--- config.mk ---
export PLATFORM = asap7
export DESIGN_NAME = motor_step_rate
export DESIGN_NICKNAME = d
export VERILOG_FILES = /design/src/rtl/motor_pkg.sv /design/src/rtl/step_interval_timer.sv /design/src/rtl/motor_step_rate.sv
export SDC_FILE = /design/constraint.sdc
export NUM_CORES = 1
export LEC_CHECK = 0
export ABC_CLOCK_PERIOD_IN_PS = 2420
export BUFFER_PORTS_ARGS = -buffer_cell BUFx2_ASAP7_75t_R
export CAP_MARGIN = 0
export CORE_ASPECT_RATIO = 1.75
export CORE_MARGIN = 2
export CORE_UTILIZATION = 50
export CORNER = BC
export DETAILED_ROUTE_END_ITERATION = 7
export PLACE_DENSITY = 0.69
export SYNTH_ARGS = -nofsm -noshare
export SYNTH_HDL_FRONTEND = slang
export SYNTH_SLANG_ARGS = --single-unit
--- constraint.sdc ---
# times in ps, capacitances in fF
create_clock -name clk -period 2420 [get_ports clk]
set_clock_uncertainty 5 [all_clocks]
set_input_delay 0 -clock clk [delete_from_list [all_inputs] [get_ports clk]]
set_output_delay 0 -clock clk [all_outputs]
set_load 5 [all_outputs]
--- src/rtl/motor_pkg.sv ---
// motor_pkg: shared definitions for the stepper motion blocks.
// Holds the common data width, the ramp FSM state encoding and small
// unsigned saturating/min/max helpers also used by the position tracker.
package motor_pkg;

  // Width of periods, step counts and internal counters.
  localparam int W = 32;

  localparam logic [W-1:0] ONE = {{(W-1){1'b0}}, 1'b1};

  typedef enum logic [1:0] {
    ST_IDLE   = 2'd0,
    ST_ACCEL  = 2'd1,
    ST_CRUISE = 2'd2,
    ST_DECEL  = 2'd3
  } state_e;

  // a + b, clamped to all-ones instead of wrapping.
  function automatic logic [W-1:0] sat_add(input logic [W-1:0] a, input logic [W-1:0] b);
    logic [W:0] sum;
    sum = {1'b0, a} + {1'b0, b};
    return sum[W] ? '1 : sum[W-1:0];
  endfunction

  // a - b, clamped to zero instead of wrapping.
  function automatic logic [W-1:0] sat_sub(input logic [W-1:0] a, input logic [W-1:0] b);
    return (a > b) ? (a - b) : '0;
  endfunction

  function automatic logic [W-1:0] min_u(input logic [W-1:0] a, input logic [W-1:0] b);
    return (a < b) ? a : b;
  endfunction

  function automatic logic [W-1:0] max_u(input logic [W-1:0] a, input logic [W-1:0] b);
    return (a > b) ? a : b;
  endfunction

endpackage

--- src/rtl/step_interval_timer.sv ---
// step_interval_timer: counts clocks of the current step interval.
// Ports: clk/rst_n (sync, active-low), run enables counting, period is the
// interval length (>= 1 while running), expire is a combinational pulse in the
// cycle where the timer holds period-1, i.e. the last cycle of the interval.
module step_interval_timer
  import motor_pkg::*;
(
  input  logic         clk,
  input  logic         rst_n,
  input  logic         run,
  input  logic [W-1:0] period,
  output logic         expire
);

  logic [W-1:0] timer_q;
  logic [W-1:0] timer_d;

  always_comb begin
    expire  = run && (timer_q == (period - ONE));
    timer_d = timer_q + ONE;
    // Held at zero while idle so the first interval after a start is full length.
    if (!run || expire) begin
      timer_d = '0;
    end
  end

  always_ff @(posedge clk) begin
    if (!rst_n) begin
      timer_q <= '0;
    end else begin
      timer_q <= timer_d;
    end
  end

endmodule

--- src/rtl/motor_step_rate.sv ---
// motor_step_rate: trapezoidal step-rate generator feeding the phase sequencer.
// Ports: clk, PRESERN (sync active-low reset), start/abort pulses, move command
// (move_steps, start_period, min_period, accel_step) sampled with start;
// outputs step_tick (one-cycle enable), cur_period, busy, done (all registered).
module motor_step_rate
  import motor_pkg::*;
(
  input  logic         clk,
  input  logic         PRESERN,
  input  logic         start,
  input  logic         abort,
  input  logic [W-1:0] move_steps,
  input  logic [W-1:0] start_period,
  input  logic [W-1:0] min_period,
  input  logic [W-1:0] accel_step,
  output logic         step_tick,
  output logic [W-1:0] cur_period,
  output logic         busy,
  output logic         done
);

  state_e       state_q, state_d;
  logic [W-1:0] steps_left_q, steps_left_d;
  logic [W-1:0] ramp_cnt_q, ramp_cnt_d;
  logic [W-1:0] period_q, period_d;
  logic [W-1:0] p_start_q, p_start_d;
  logic [W-1:0] p_min_q, p_min_d;
  logic [W-1:0] p_acc_q, p_acc_d;
  logic         step_tick_q, step_tick_d;
  logic         done_q, done_d;
  logic         busy_q, busy_d;

  logic         running;
  logic         expire;
  logic         last_tick;
  logic [W-1:0] start_p;
  logic [W-1:0] min_p;
  logic [W-1:0] steps_eff;
  logic [W-1:0] steps_post;
  logic [W-1:0] acc_period;
  logic [W-1:0] dec_period;

  assign running = (state_q != ST_IDLE);

  step_interval_timer u_timer (
    .clk    (clk),
    .rst_n  (PRESERN),
    .run    (running),
    .period (period_q),
    .expire (expire)
  );

  // Command sanitising and per-tick arithmetic, kept apart from the FSM.
  always_comb begin
    start_p = (start_period == '0) ? ONE : start_period;
    min_p   = (min_period == '0) ? ONE : min_period;
    min_p   = min_u(min_p, start_p);

    // An abort trims the remaining steps to what the ramp-down needs; the
    // interval already being timed is left untouched.
    steps_eff = abort ? min_u(steps_left_q, sat_add(ramp_cnt_q, ONE)) : steps_left_q;
    // steps_left never sits at zero while running, so this cannot wrap.
    steps_post = steps_eff - ONE;

    acc_period = max_u(sat_sub(period_q, p_acc_q), p_min_q);
    dec_period = min_u(sat_add(period_q, p_acc_q), p_start_q);
  end

  always_comb begin
    state_d      = state_q;
    steps_left_d = steps_left_q;
    ramp_cnt_d   = ramp_cnt_q;
    period_d     = period_q;
    p_start_d    = p_start_q;
    p_min_d      = p_min_q;
    p_acc_d      = p_acc_q;
    step_tick_d  = 1'b0;
    done_d       = 1'b0;
    last_tick    = 1'b0;

    if (state_q == ST_IDLE) begin
      period_d = '0;
      if (start) begin
        if (move_steps == '0) begin
          // Empty move: acknowledge without ever going busy.
          done_d = 1'b1;
        end else begin
          p_start_d    = start_p;
          p_min_d      = min_p;
          p_acc_d      = accel_step;
          period_d     = start_p;
          ramp_cnt_d   = '0;
          steps_left_d = move_steps;
          state_d      = ((start_p > min_p) && (accel_step != '0)) ? ST_ACCEL : ST_CRUISE;
        end
      end
    end else begin
      steps_left_d = steps_eff;
      if (expire) begin
        step_tick_d  = 1'b1;
        steps_left_d = steps_post;
        if (steps_post == '0) begin
          last_tick  = 1'b1;
          done_d     = 1'b1;
          state_d    = ST_IDLE;
          period_d   = '0;
          ramp_cnt_d = '0;
        end else if ((state_q == ST_DECEL) || (steps_post <= ramp_cnt_q)) begin
          // Remaining steps only cover the ramp back down: unwind it.
          period_d   = dec_period;
          ramp_cnt_d = (ramp_cnt_q == '0) ? '0 : (ramp_cnt_q - ONE);
          state_d    = ST_DECEL;
        end else if ((state_q == ST_ACCEL) && (steps_post > ramp_cnt_q) &&
                     ((steps_post - ramp_cnt_q) > ONE)) begin
          // Room for one more accel step plus its matching decel step.
          period_d   = acc_period;
          ramp_cnt_d = ramp_cnt_q + ONE;
          state_d    = (acc_period == p_min_q) ? ST_CRUISE : ST_ACCEL;
        end else begin
          state_d = ST_CRUISE;
        end
      end
    end

    // busy covers the cycle of the final tick so it drops right after done.
    busy_d = (state_d != ST_IDLE) || last_tick;
  end

  always_ff @(posedge clk) begin
    if (!PRESERN) begin
      state_q      <= ST_IDLE;
      steps_left_q <= '0;
      ramp_cnt_q   <= '0;
      period_q     <= '0;
      p_start_q    <= '0;
      p_min_q      <= '0;
      p_acc_q      <= '0;
      step_tick_q  <= 1'b0;
      done_q       <= 1'b0;
      busy_q       <= 1'b0;
    end else begin
      state_q      <= state_d;
      steps_left_q <= steps_left_d;
      ramp_cnt_q   <= ramp_cnt_d;
      period_q     <= period_d;
      p_start_q    <= p_start_d;
      p_min_q      <= p_min_d;
      p_acc_q      <= p_acc_d;
      step_tick_q  <= step_tick_d;
      done_q       <= done_d;
      busy_q       <= busy_d;
    end
  end

  assign step_tick  = step_tick_q;
  assign cur_period = period_q;
  assign busy       = busy_q;
  assign done       = done_q;

endmodule

== Word-level counts from Yosys, hierarchy flattened ==
Index checks and enable logic that the tools add are counted.
Word-level totals
  flip-flop bits (word level): 229
  input port bits: 132
  output and inout bits: 35
  word-level logic and storage cells: 107
Cells by class
  add/sub/neg operators: 9
  magnitude comparators: 9
  eq/ne operators: 6
  muxes and demuxes: 45
  bitwise gates (word level): 2
  reductions and logical operators: 25
Operator list (number)
  $mux W32: 29
  $logic_not A32 Y1: 5
  $gt A32 B32 Y1: 4
  $lt A32 B32 Y1: 3
  $sub A32 B1 Y32 const B: 3
  $add A32 B1 Y32 const B: 2
  $eq A32 B32 Y1: 2
  $sub A32 B32 Y32: 2
  $add A32 B1 Y33 const B: 1
  $add A32 B32 Y33: 1
  $gt A32 B1 Y1 const B: 1
  $le A32 B32 Y1: 1
  $reduce_bool A32 Y1: 1
  $mux W2: 9
  $mux W1: 7
  $reduce_bool A2 Y1: 3
  $logic_and A1 B1 Y1: 4
  $ne A2 B2 Y1 const B: 2
  $reduce_and A2 Y1: 2
  $reduce_and A4 Y1: 1
  $reduce_bool A4 Y1: 1
  $reduce_or A2 Y1: 2
  $logic_or A1 B1 Y1: 3
  $reduce_and A3 Y1: 1
  other kinds (5): 6

== Depth between registers and ports, before layout ==
Gate-level depths: netlist of the first run.
  depth after elaboration: 16
  gate-level depth with buffers: 38
  mapped depth without buffers: 28

== Hierarchy ==
Synthesis of the first run repeated with hierarchy kept, for this count alone.
Second synthesis, totals
  cells, all modules: 3547
  area, all modules: 417.338 sq um
Modules (own cells, without submodules)
  motor_step_rate: times used 1, cells each 3227, area an instance 375.566 sq um, sequential area each 57.445 sq um
  step_interval_timer: times used 1, cells each 320, area an instance 41.772 sq um, sequential area each 9.331 sq um

== Least setup slack after synthesis of the first run ==
No wires, ideal clock.
  kind: register -> register
  start: reg ramp_cnt_q[1]
  end: reg period_q[11], in the netlist cur_period[11]
  library setup time: 15.0 ps
  data arrival time: 855.2 ps
  required time: 2400.0 ps
  slack: 1544.8 ps
  cell stages (with the launch flop): 37
  path buffers: 9
  period minus slack after synthesis: 875.2 ps
  path through: DFFHQNx1 -> BUFx2 -> OR5x1 -> BUFx3 -> OR2x2 -> BUFx6f -> BUFx12f -> OR4x1 -> OA21x2 -> XNOR2x2 -> NOR3x1 -> OA211x2 -> OR5x1 -> BUFx3 -> OA21x2 -> BUFx2 -> BUFx2 -> BUFx2 -> AND2x2 -> AO21x1 -> XOR2x2 -> FAx1 -> OA21x2 -> INVx1 -> MAJx2 -> AO221x1 -> AO31x2 -> AO221x1 -> AO221x1 -> AO21x1 -> XOR2x2 -> OR4x1 -> OR5x1 -> OAI21x1 -> BUFx2 -> AO221x1 -> OA21x2
On the way
  cells in the longest elaborated chain, start to end: 12
  elaborated cells between the ends (all ways): 20
  those cells by class: add/sub: 3; order compare: 4; mux: 7; reduce/logical: 6
RTL lines
  from (decl): line motor_step_rate.sv:24  | logic [W-1:0] ramp_cnt_q, ramp_cnt_d;
  from (signal assigned): line motor_step_rate.sv:144  | ramp_cnt_q <= ramp_cnt_d;
  branches (longest 12 deep; another with $add A32 B1 Y33)
  to (signal assigned): line motor_step_rate.sv:145  | period_q <= period_d;
  to (decl): line motor_step_rate.sv:25  | logic [W-1:0] period_q, period_d;
Parallel ways; which one is timed is not known. The select of a mux whose other input is x is not followed.
A chain may end at the register's enable or synchronous reset.

== Worst setup path after layout of the first run ==
  start: reg ramp_cnt_q[2]
  end: reg ramp_cnt_q[27]
On the way
  cells in the longest elaborated chain, start to end: 12
  elaborated cells between the ends (all ways): 25
  those cells by class: add/sub: 5; order compare: 4; mux: 9; reduce/logical: 7
RTL lines
  branches (longest 12 deep; another with $add A32 B1 Y33)
Parallel ways; which one is timed is not known. The select of a mux whose other input is x is not followed.

==> results.md, run 1 <==
- Run status: finished, final reports clean
- Setup TNS: 0 ps
- Initial drt markers: 828
- H-tree levels: 1
- Syn nets: 3681
- Port Buffer Count: 166
- Synth async-reset ratio: 0%
- Die span in x: 25.66 um
- Final Hold Vio Count: 0
- Crit end category: flop
- Synth Register Bits: 229
- Vias in the first global route: 32324
- Final Util: 56.19%
- Synthesized area per cell: 0.1158 um^2
- Register area share after synthesis: 16.27%
- Top-Level Pins: 167
- Rel. slew slack: 15.36%
- DP HPWL: 9.735 mm
- PwrDens: 3075 nW/um^2
- MaxCap Viol Count: 0
- Worst Hold Endpoint: p_start_q[31]$_SDFFE_PN0P_
- Synth unique cells: 45
- Cells after Synth: 3545
- First-pass GRT wire length: 18.68 mm
- Final ANT Viol Nets: 0
- Overall routing resource usage: 13.62%
- Leakage Power: 314.2 nW
- Worst slack at placement: 1138 ps
- Tmin final: 1348 ps
- Fmax: 742.0 MHz
- Yosys warns: 1
- Largest net degree at the start of global routing: 66
- Total congestion overflow: 0
- Worst slew pin tran: 270.8 ps
- RR Endpoint: ramp_cnt_q[27]$_SDFFE_PN0P_
- Synth Cell Area: 410.4 um^2
- P&R area growth vs syn: 11.00%
- Clk slew on worst S/H paths: 16 ps
- WHS: 3.693 ps
- Worst endpoint required time: 2472 ps
- Drt pass-1 iters: 7
- Num rows: 139
- Die height: 41.90 um
- Top FF cell, synth: DFFHQNx1
- Hold path depth: 6
- Final #Nets: 4124
- CTS Sinks: 229
- Pwr Total: 1.401 mW
- DRC: 0
- Commonest non-fill, non-tap cells in the layout: BUFx2, AO21x1, NAND2x1, AND2x2, DFFHQNx1
- Layout cell share with drive strength beyond 1: 48.99%
- Final Max Tran Viols: 0
- VDD IR max: 1.851 mV
- Most common cell after layout, fill and taps aside: BUFx2
- Routed WL: 12.91 mm
- Clock Tree Buf Depth: 3
- Routed len/inst: 3.021 um
- Drt via density: 8.653
- Initial core utilization: 50.62%
- Core ar.: 810.6 um^2
- Critical path class: flop to flop
- Root Driver: BUFx8
- Routability cong.: 0.6528
- Nature of the critical path startpoint: flop
- Die area: 1075 um^2
- Total CTS buffers: 15
- Worst setup margin: 1072 ps
- Setup repair bufs after CTS: 0
- R2r worst-path depth: 26
- Worst endpoint data arrival time: 1400 ps
- CTS tree: done
- Final setup vio count: 0
- Antenna diodes: 0
- Via count: 36973
- R2R Setup Slk: 1072 ps
- Clock latency on the worst-skew pair: 69 ps
- Crit share post-route: 55.69%
- Hold path startpoint: start_period[31]
- Worst hold-check path type: input port to flop
- RSZ-0062 raised after global routing: no
- Launching point of the worst reg2reg path: ramp_cnt_q[2]$_SDFFE_PN0P_
- Crit Path Max Fanout: 65
[state kept, by name, indices dropped and copies added, names as in the netlist]
| name | count |
|---|---|
| p_min_q | 32 |
| steps_left_q | 32 |
| busy | 1 |
| state_q | 2 |
| done | 1 |
| cur_period | 32 |
| ramp_cnt_q | 32 |
| u_timer.timer_q | 32 |
| p_acc_q | 32 |
| step_tick | 1 |
| p_start_q | 32 |
[report_power, final]
part           switching [mW]  internal (mW)
clock network          0.0589         0.0646
registers              0.0412          0.170
logic                   0.539          0.527
[metrics by stage]
stage	instance area, um^2	instances
2_1_floorplan	410.4	3545
3_3_place_gp	411.9	3737
3_5_place_dp	412.3	3739
4_1_cts	455.5	4273
5_1_grt	455.5	4273
6_report	455.5	4273
[repair_timing]
item | 4_1_cts | 5_1_grt
resized for setup | 0 | 0
endpoints found under the hold margin | 166 | 0
hold buffers | 510 | 0
[worst max-delay path: stages, from the launching register on]
cell	delay, ps
DFFHQNx1	71
OR5x1	68
OR2x2	62
NOR3x1	60
BUFx3	39
OA22x2	37
AO32x1	25
AO211x2	21
AND4x1	16
OR5x1	73
OAI21x1	58
BUFx6f	32
AOI21x1	37
OR4x1	91
OR5x1	70
AND3x1	30
OR5x1	39
AO211x2	18
OA211x2	31
XNOR2x1	17
OR5x1	27
OR4x1	25
OR4x1	26
OR5x1	36
OA21x2	51
NAND2x1	91
AO21x1	22
[kinds of logic after synthesis]
family | synth area share (%)
and+or+nand+nor | 31.31
AOI/OAI and AO/OA | 29.62
xor gates and xnor gates | 11.62
DFF | 16.27
buffers and inverters | 7.233
adders and majority gates | 3.940
[synthesized netlist by cell type (45+ instances only)]
library cell / number / area share, %
OA211x2: 218 / 6.2
BUFx2: 247 / 4.4
OR3x1: 132 / 2.8
XNOR2x2: 226 / 8.8
DFFHQNx1: 229 / 16
XOR2x2: 68 / 2.7
OA21x2: 152 / 3.8
OR2x2: 127 / 2.7
OAI21x1: 74 / 2.1
MAJx2: 117 / 3.7
OR4x1: 86 / 2.1
NAND2x1: 267 / 5.7
AO221x1: 45 / 1.6
AO21x1: 283 / 6.0
AND2x2: 258 / 5.5
INVx1: 215 / 2.3
AND4x1: 80 / 2.0
AND3x1: 213 / 4.5
NOR2x1: 115 / 2.5
AOI21x1: 77 / 2.2
[area by class of cell]
class | count | area, um^2
clock inverters | 4 | 0.5686
fillers | 4516 | 355.1
repair buffers | 694 | 51.18
clock buffers | 20 | 5.468
multi-input cells | 2833 | 314.0
flip-flops and latches | 229 | 66.78
well taps | 278 | 8.106
inverters | 215 | 9.419
[per-layer routing]
metal	GRT usage (%)	wire, um	part of all wire [%]	vias to the layer above
M7	0.05658	5	0.039	-
M3	32.62	7103	55	2498
M4	2.391	1262	9.8	314
M6	0.005602	4	0.031	2
M2	26.08	3927	30	20487
M1	-	-	-	13660
M5	3.884	605	4.7	12
[worst max-delay path by stage]
stage | slack, ps | endpoint | start
3_3_place_gp | 1149 | ramp_cnt_q[31]$_SDFFE_PN0P_ | ramp_cnt_q[2]$_SDFFE_PN0P_
3_5_place_dp | 1138 | ramp_cnt_q[29]$_SDFFE_PN0P_ | ramp_cnt_q[2]$_SDFFE_PN0P_
6_report | 1072 | ramp_cnt_q[27]$_SDFFE_PN0P_ | ramp_cnt_q[2]$_SDFFE_PN0P_
5_1_grt | 1081 | ramp_cnt_q[20]$_SDFFE_PN0P_ | ramp_cnt_q[2]$_SDFFE_PN0P_
2_1_floorplan | 1545 | cur_period[11]$_SDFFE_PN0P_ | ramp_cnt_q[1]$_SDFFE_PN0P_
4_1_cts | 1140 | ramp_cnt_q[29]$_SDFFE_PN0P_ | ramp_cnt_q[2]$_SDFFE_PN0P_
Note: power is estimated with default switching activity, not from simulation.
==> run 2: changes to the inputs <==
Settings changed: ABC_CLOCK_PERIOD_IN_PS 2420 to 1260.
Clock period 2420 ps to 1260 ps, I/O delays scaled along.
==> results.md, run 2 (same netlist as run 1, synthesis figures left out) <==
- Leakage Power: 317.2 nW
- H-tree levels: 1
- Routed WL: 12.78 mm
- Worst slew pin tran: 314.8 ps
- DP HPWL: 9.552 mm
- VDD IR max: 3.590 mV
- DRC: 0
- Clk slew on worst S/H paths: 18 ps
- Tmin final: 1169 ps
- Most common cell after layout, fill and taps aside: BUFx2
- Root Driver: BUFx8
- Crit share post-route: 92.80%
- Crit Path Max Fanout: 29
- Core ar.: 810.6 um^2
- Final setup vio count: 0
- Routability cong.: 0.6388
- Die span in x: 25.66 um
- Commonest non-fill, non-tap cells in the layout: BUFx2, AO21x1, NAND2x1, AND2x2, DFFHQNx1
- Final Hold Vio Count: 0
- Buf/Inv on CP: 7
- CP max stage delay: 73 ps
- Largest net degree at the start of global routing: 114
- CTS tree: done
- DR WL M3: 7.054 mm
- Length of routed M4 wiring: 1.267 mm
- Pwr Total: 2.698 mW
- Rel. slew slack: 1.623%
- Initial drt markers: 991
- CTS Sinks: 229
- Num rows: 139
- Top-Level Pins: 167
- Total congestion overflow: 0
- Vias in the first global route: 32662
- Worst hold-check path type: input port to flop
- First-pass GRT wire length: 18.61 mm
- Via count: 36955
- Drt via density: 8.592
- Crit end category: flop
- Final #Nets: 4151
- MaxCap Viol Count: 0
- Critical path class: flop to flop
- Worst endpoint required time: 1312 ps
- Routed len/inst: 2.972 um
- Fmax: 855.2 MHz
- Setup TNS: 0 ps
- Die area: 1075 um^2
- Antenna diodes: 0
- Run status: finished, final reports clean
- Layout cell share with drive strength beyond 1: 49.34%
- Final Max Tran Viols: 0
- Die height: 41.90 um
- Worst endpoint data arrival time: 1222 ps
- PwrDens: 5881 nW/um^2
- Critical-path top delay cell: DFFHQNx1
- Crit path max-delay family: simple AND/OR/NAND/NOR gates
- Drt pass-1 iters: 6
- Final ANT Viol Nets: 0
- Post-CTS sizing: 0
- Nature of the critical path startpoint: flop
- Port Buffer Count: 166
- Wire length on M2: 3.917 mm
- P&R area growth vs syn: 11.79%
- Crit-path most repeated cell: OR5x1
- RSZ-0062 raised after global routing: no
- Total CTS buffers: 15
- Clock latency on the worst-skew pair: 71 ps
- Clock Tree Buf Depth: 3
- Initial core utilization: 50.62%
- Overall routing resource usage: 13.48%
- Final Util: 56.59%
==> run 2: cell count changes in the layout (fill, tap and decap cells not counted), sizes merged <==
| cell | before | now |
|---|---|---|
| INV | 218 | 217 |
| CKINVDC | 1 | 3 |
| BUF | 714 | 741 |
==> run 2: area by class of cell <==
cell class / instances / area (um^2)
clock buffer: 20 / 5.628
clock inverter: 5 / 1.210
fill: 4414 / 351.9
inverter: 215 / 9.419
multi-input combinational: 2833 / 314.0
sequential: 229 / 66.78
tap: 278 / 8.106
timing repair buffer: 721 / 53.63
==> run 2: worst paths after layout <==
| path | from | end | slack [ps] | depth (start not counted) |
|---|---|---|---|---|
| min | start_period[31] | p_start_q[31]$_SDFFE_PN0P_ | 0.6 | 6 |
| min reg2reg | steps_left_q[28]$_SDFFE_PN0P_ | steps_left_q[28]$_SDFFE_PN0P_ | 45 | 1 |
| max reg2reg | ramp_cnt_q[2]$_SDFFE_PN0P_ | cur_period[30]$_SDFFE_PN0P_ | 91 | 31 |
| max | ramp_cnt_q[2]$_SDFFE_PN0P_ | cur_period[30]$_SDFFE_PN0P_ | 91 | 31 |
==> run 2: through the flow <==
stage	hold slack, ps	instances	setup slack [ps]	instance area, um^2
after global placement	18.30	3752	162.5	413.4
after floorplan	1.489	3545	384.8	410.4
after detailed placement	18.46	3754	155.7	413.9
after global routing	2.929	4301	92.65	458.8
after CTS	0.03982	4301	136.5	458.8
final	0.6459	4301	90.71	458.8
==> run 2: worst reg2reg max path: cells and delay by family (launching register included) <==
| kind | cells | stage delay [ps] |
|---|---|---|
| and+or+nand+nor | 12 | 488 |
| AOI/OAI and AO/OA | 11 | 368 |
| xor gates and xnor gates | 1 | 18 |
| buffers and inverters | 7 | 205 |
| DFF | 1 | 73 |
==> run 2: power by group <==
group / total, mW / internal (mW) / switching [mW] / leakage [nW]
clock network: 0.249 / 0.131 / 0.118 / 6.18
logic: 2.04 / 1.02 / 1.02 / 274
registers: 0.407 / 0.326 / 0.0808 / 37.2
total: 2.70 / 1.48 / 1.22 / 317
==> run 2: repair_timing <==
| action | in CTS | in global routing |
|---|---|---|
| hold buffers | 522 | 0 |
| endpoints found under the setup margin | 0 | 0 |
| hold endpoints to repair | 168 | 0 |
| setup buffers | 0 | 0 |
==> run 2: metal layers <==
metal	vias to the layer above	track usage, %	part of all wire [%]
M1	13717	-	-
M4	308	2.444	9.9
M5	5	3.627	4.2
M3	2507	32.18	55
M6	2	0.03921	0.031
M7	-	0.02058	0.0078
M2	20416	26.07	31
==> run 3: changes to the inputs <==
Settings changed: ABC_CLOCK_PERIOD_IN_PS 1260 to 1180, SLEW_MARGIN set to 25.
Clock period 1260 ps to 1180 ps, I/O delays scaled along.
==> results.md, run 3 (same netlist as run 1, synthesis figures left out) <==
- Top-Level Pins: 167
- Clock Tree Buf Depth: 3
- Layout cell share with drive strength beyond 1: 49.47%
- Crit Path Max Fanout: 50
- Drt via density: 8.590
- Crit path from: ramp_cnt_q[14]$_SDFFE_PN0P_
- Via count: 37032
- MaxCap Viol Count: 0
- PwrDens: 6313 nW/um^2
- Worst endpoint required time: 1229 ps
- Crit share post-route: 89.95%
- Total congestion overflow: 0
- VDD IR max: 3.559 mV
- Initial core utilization: 50.62%
- Die area: 1075 um^2
- Die height: 41.90 um
- Commonest non-fill, non-tap cells in the layout: BUFx2, AO21x1, NAND2x1, AND2x2, DFFHQNx1
- R2r worst-path depth: 27
- Final #Nets: 4161
- Worst hold-check path type: input port to flop
- Multi-input gate area: 314.0 um^2
- Final Cell Area: 459.9 um^2
- Root Driver: BUFx8
- Die span in x: 25.66 um
- Hold path depth: 6
- Final setup vio count: 0
- Vias in the first global route: 32702
- Final Max Tran Viols: 0
- NetSw: 1.326 mW
- Power share of the sequential group: 14.9%
- Fill cells: 4412
- Largest net degree at the start of global routing: 112
- Comb power frac: 76.2%
- CTS Sinks: 229
- Launching point of the worst reg2reg path: ramp_cnt_q[14]$_SDFFE_PN0P_
- DR WL M3: 7.049 mm
- Clock latency on the worst-skew pair: 71 ps
- Clk slew on worst S/H paths: 28 ps
- Fmax: 942.2 MHz
- Leakage Power: 317.8 nW
- R2R Setup Slk: 119 ps
- Worst slew pin tran: 228.8 ps
- Setup repair bufs after CTS: 0
- Cell Int Power: 1.577 mW
- Antenna diodes: 0
- Num rows: 139
- P&R area growth vs syn: 12.07%
- Crit end category: flop
- Cell Area, Placed: 414.5 um^2
- Initial drt markers: 909
- Run status: finished, final reports clean
- First-pass GRT wire length: 18.65 mm
- H-tree levels: 1
- Setup TNS: 0 ps
- Critical path class: flop to flop
- Routed WL: 12.88 mm
- RR Endpoint: cur_period[28]$_SDFFE_PN0P_
- Hold path startpoint: move_steps[27]
- Core ar.: 810.6 um^2
- Final Util: 56.74%
- Overall routing resource usage: 13.58%
- Sw Ratio: 45.66%
- DRC: 0
- Worst Hold Endpoint: steps_left_q[27]$_SDFFE_PN0P_
- Rel. slew slack: 28.50%
- Final Hold Vio Count: 0
- Routability cong.: 0.6417
- Length of routed M4 wiring: 1.235 mm
- Worst endpoint data arrival time: 1110 ps
- Port Buffer Count: 166
- Most common cell after layout, fill and taps aside: BUFx2
- Routed len/inst: 2.988 um
- DP HPWL: 9.750 mm
- Clock power share: 8.9%
- RSZ-0062 raised after global routing: no
- Total CTS buffers: 15
- FF/Latch Area: 66.78 um^2
- Nature of the critical path startpoint: flop
- Final ANT Viol Nets: 0
- CTS tree: done
- Drt pass-1 iters: 4
- Tmin final: 1061 ps
- Wire length on M2: 3.993 mm
-- run 3: worst max-delay path: stages (launching register included) --
cell and delay, ps:
DFFHQNx1 65, OR4x1 50, OR3x1 66, OR3x1 34, BUFx3 28, OA21x2 28, XNOR2x2 22, OA21x2 15
AND5x1 32, OA31x2 39, OAI21x1 45, BUFx3 50, OR5x1 58, AO22x1 42, OA211x2 35, OR4x1 38
OR5x1 36, AO211x2 18, OA211x2 31, XNOR2x1 17, OR5x1 28, OR4x1 24, OR4x1 27, OR5x1 36
OA21x2 31, BUFx6f 27, OA211x2 47, AOI221x1 11
-- run 3: per-stage QoR --
stage / power [mW] / setup WS, ps / cells / hold slack, ps
after floorplan: 2.326 / 304.8 / 3545 / 1.489
after global placement: 2.545 / 153.7 / 3756 / 18.43
after detailed placement: 2.560 / 146.9 / 3760 / 18.57
after CTS: 2.872 / 146.7 / 4311 / 0.01620
after global routing: 2.966 / 111.1 / 4311 / 1.540
final: 2.903 / 118.6 / 4311 / 3.838
-- run 3: cell type report --
type                       instances  share of cell area [%]
timing repair buffer             731                   11.86
multi-input combinational       2833                   68.27
clock inverter                     8                  0.4375
tap                              278                   1.763
inverter                         215                   2.048
sequential                       229                   14.52
clock buffer                      17                   1.097
-- run 3: power by group through the flow --
stage	logic (mW)	clock network, mW	registers (mW)
6_report	2.21	0.259	0.432
5_1_grt	2.27	0.266	0.435
4_1_cts	2.18	0.258	0.431
3_5_place_dp	2.12	0	0.441
3_3_place_gp	2.10	0	0.440
2_1_floorplan	1.94	0	0.385
-- run 3: what timing repair did --
| action | in CTS | in global routing |
|---|---|---|
| hold buffers | 526 | 0 |
| hold endpoints to repair | 170 | 0 |
| gates resized for setup | 0 | 0 |
-- run 3: layer usage --
layer,GRT usage (%),part of all wire (%)
M2,26.14,31
M3,32.11,55
M4,2.540,9.6
M5,4.065,4.6
M6,0,0.023
M7,0.1183,0.093
-- run 3: worst max path at each step --
stage / to / slack [ps] / depth (start not counted)
global placement: ramp_cnt_q[29]$_SDFFE_PN0P_ / 154 / 26
global route: cur_period[28]$_SDFFE_PN0P_ / 111 / 27
floorplan: cur_period[11]$_SDFFE_PN0P_ / 305 / 36
finish: cur_period[28]$_SDFFE_PN0P_ / 119 / 27
detailed placement: ramp_cnt_q[31]$_SDFFE_PN0P_ / 147 / 26
CTS: cur_period[7]$_SDFFE_PN0P_ / 147 / 25
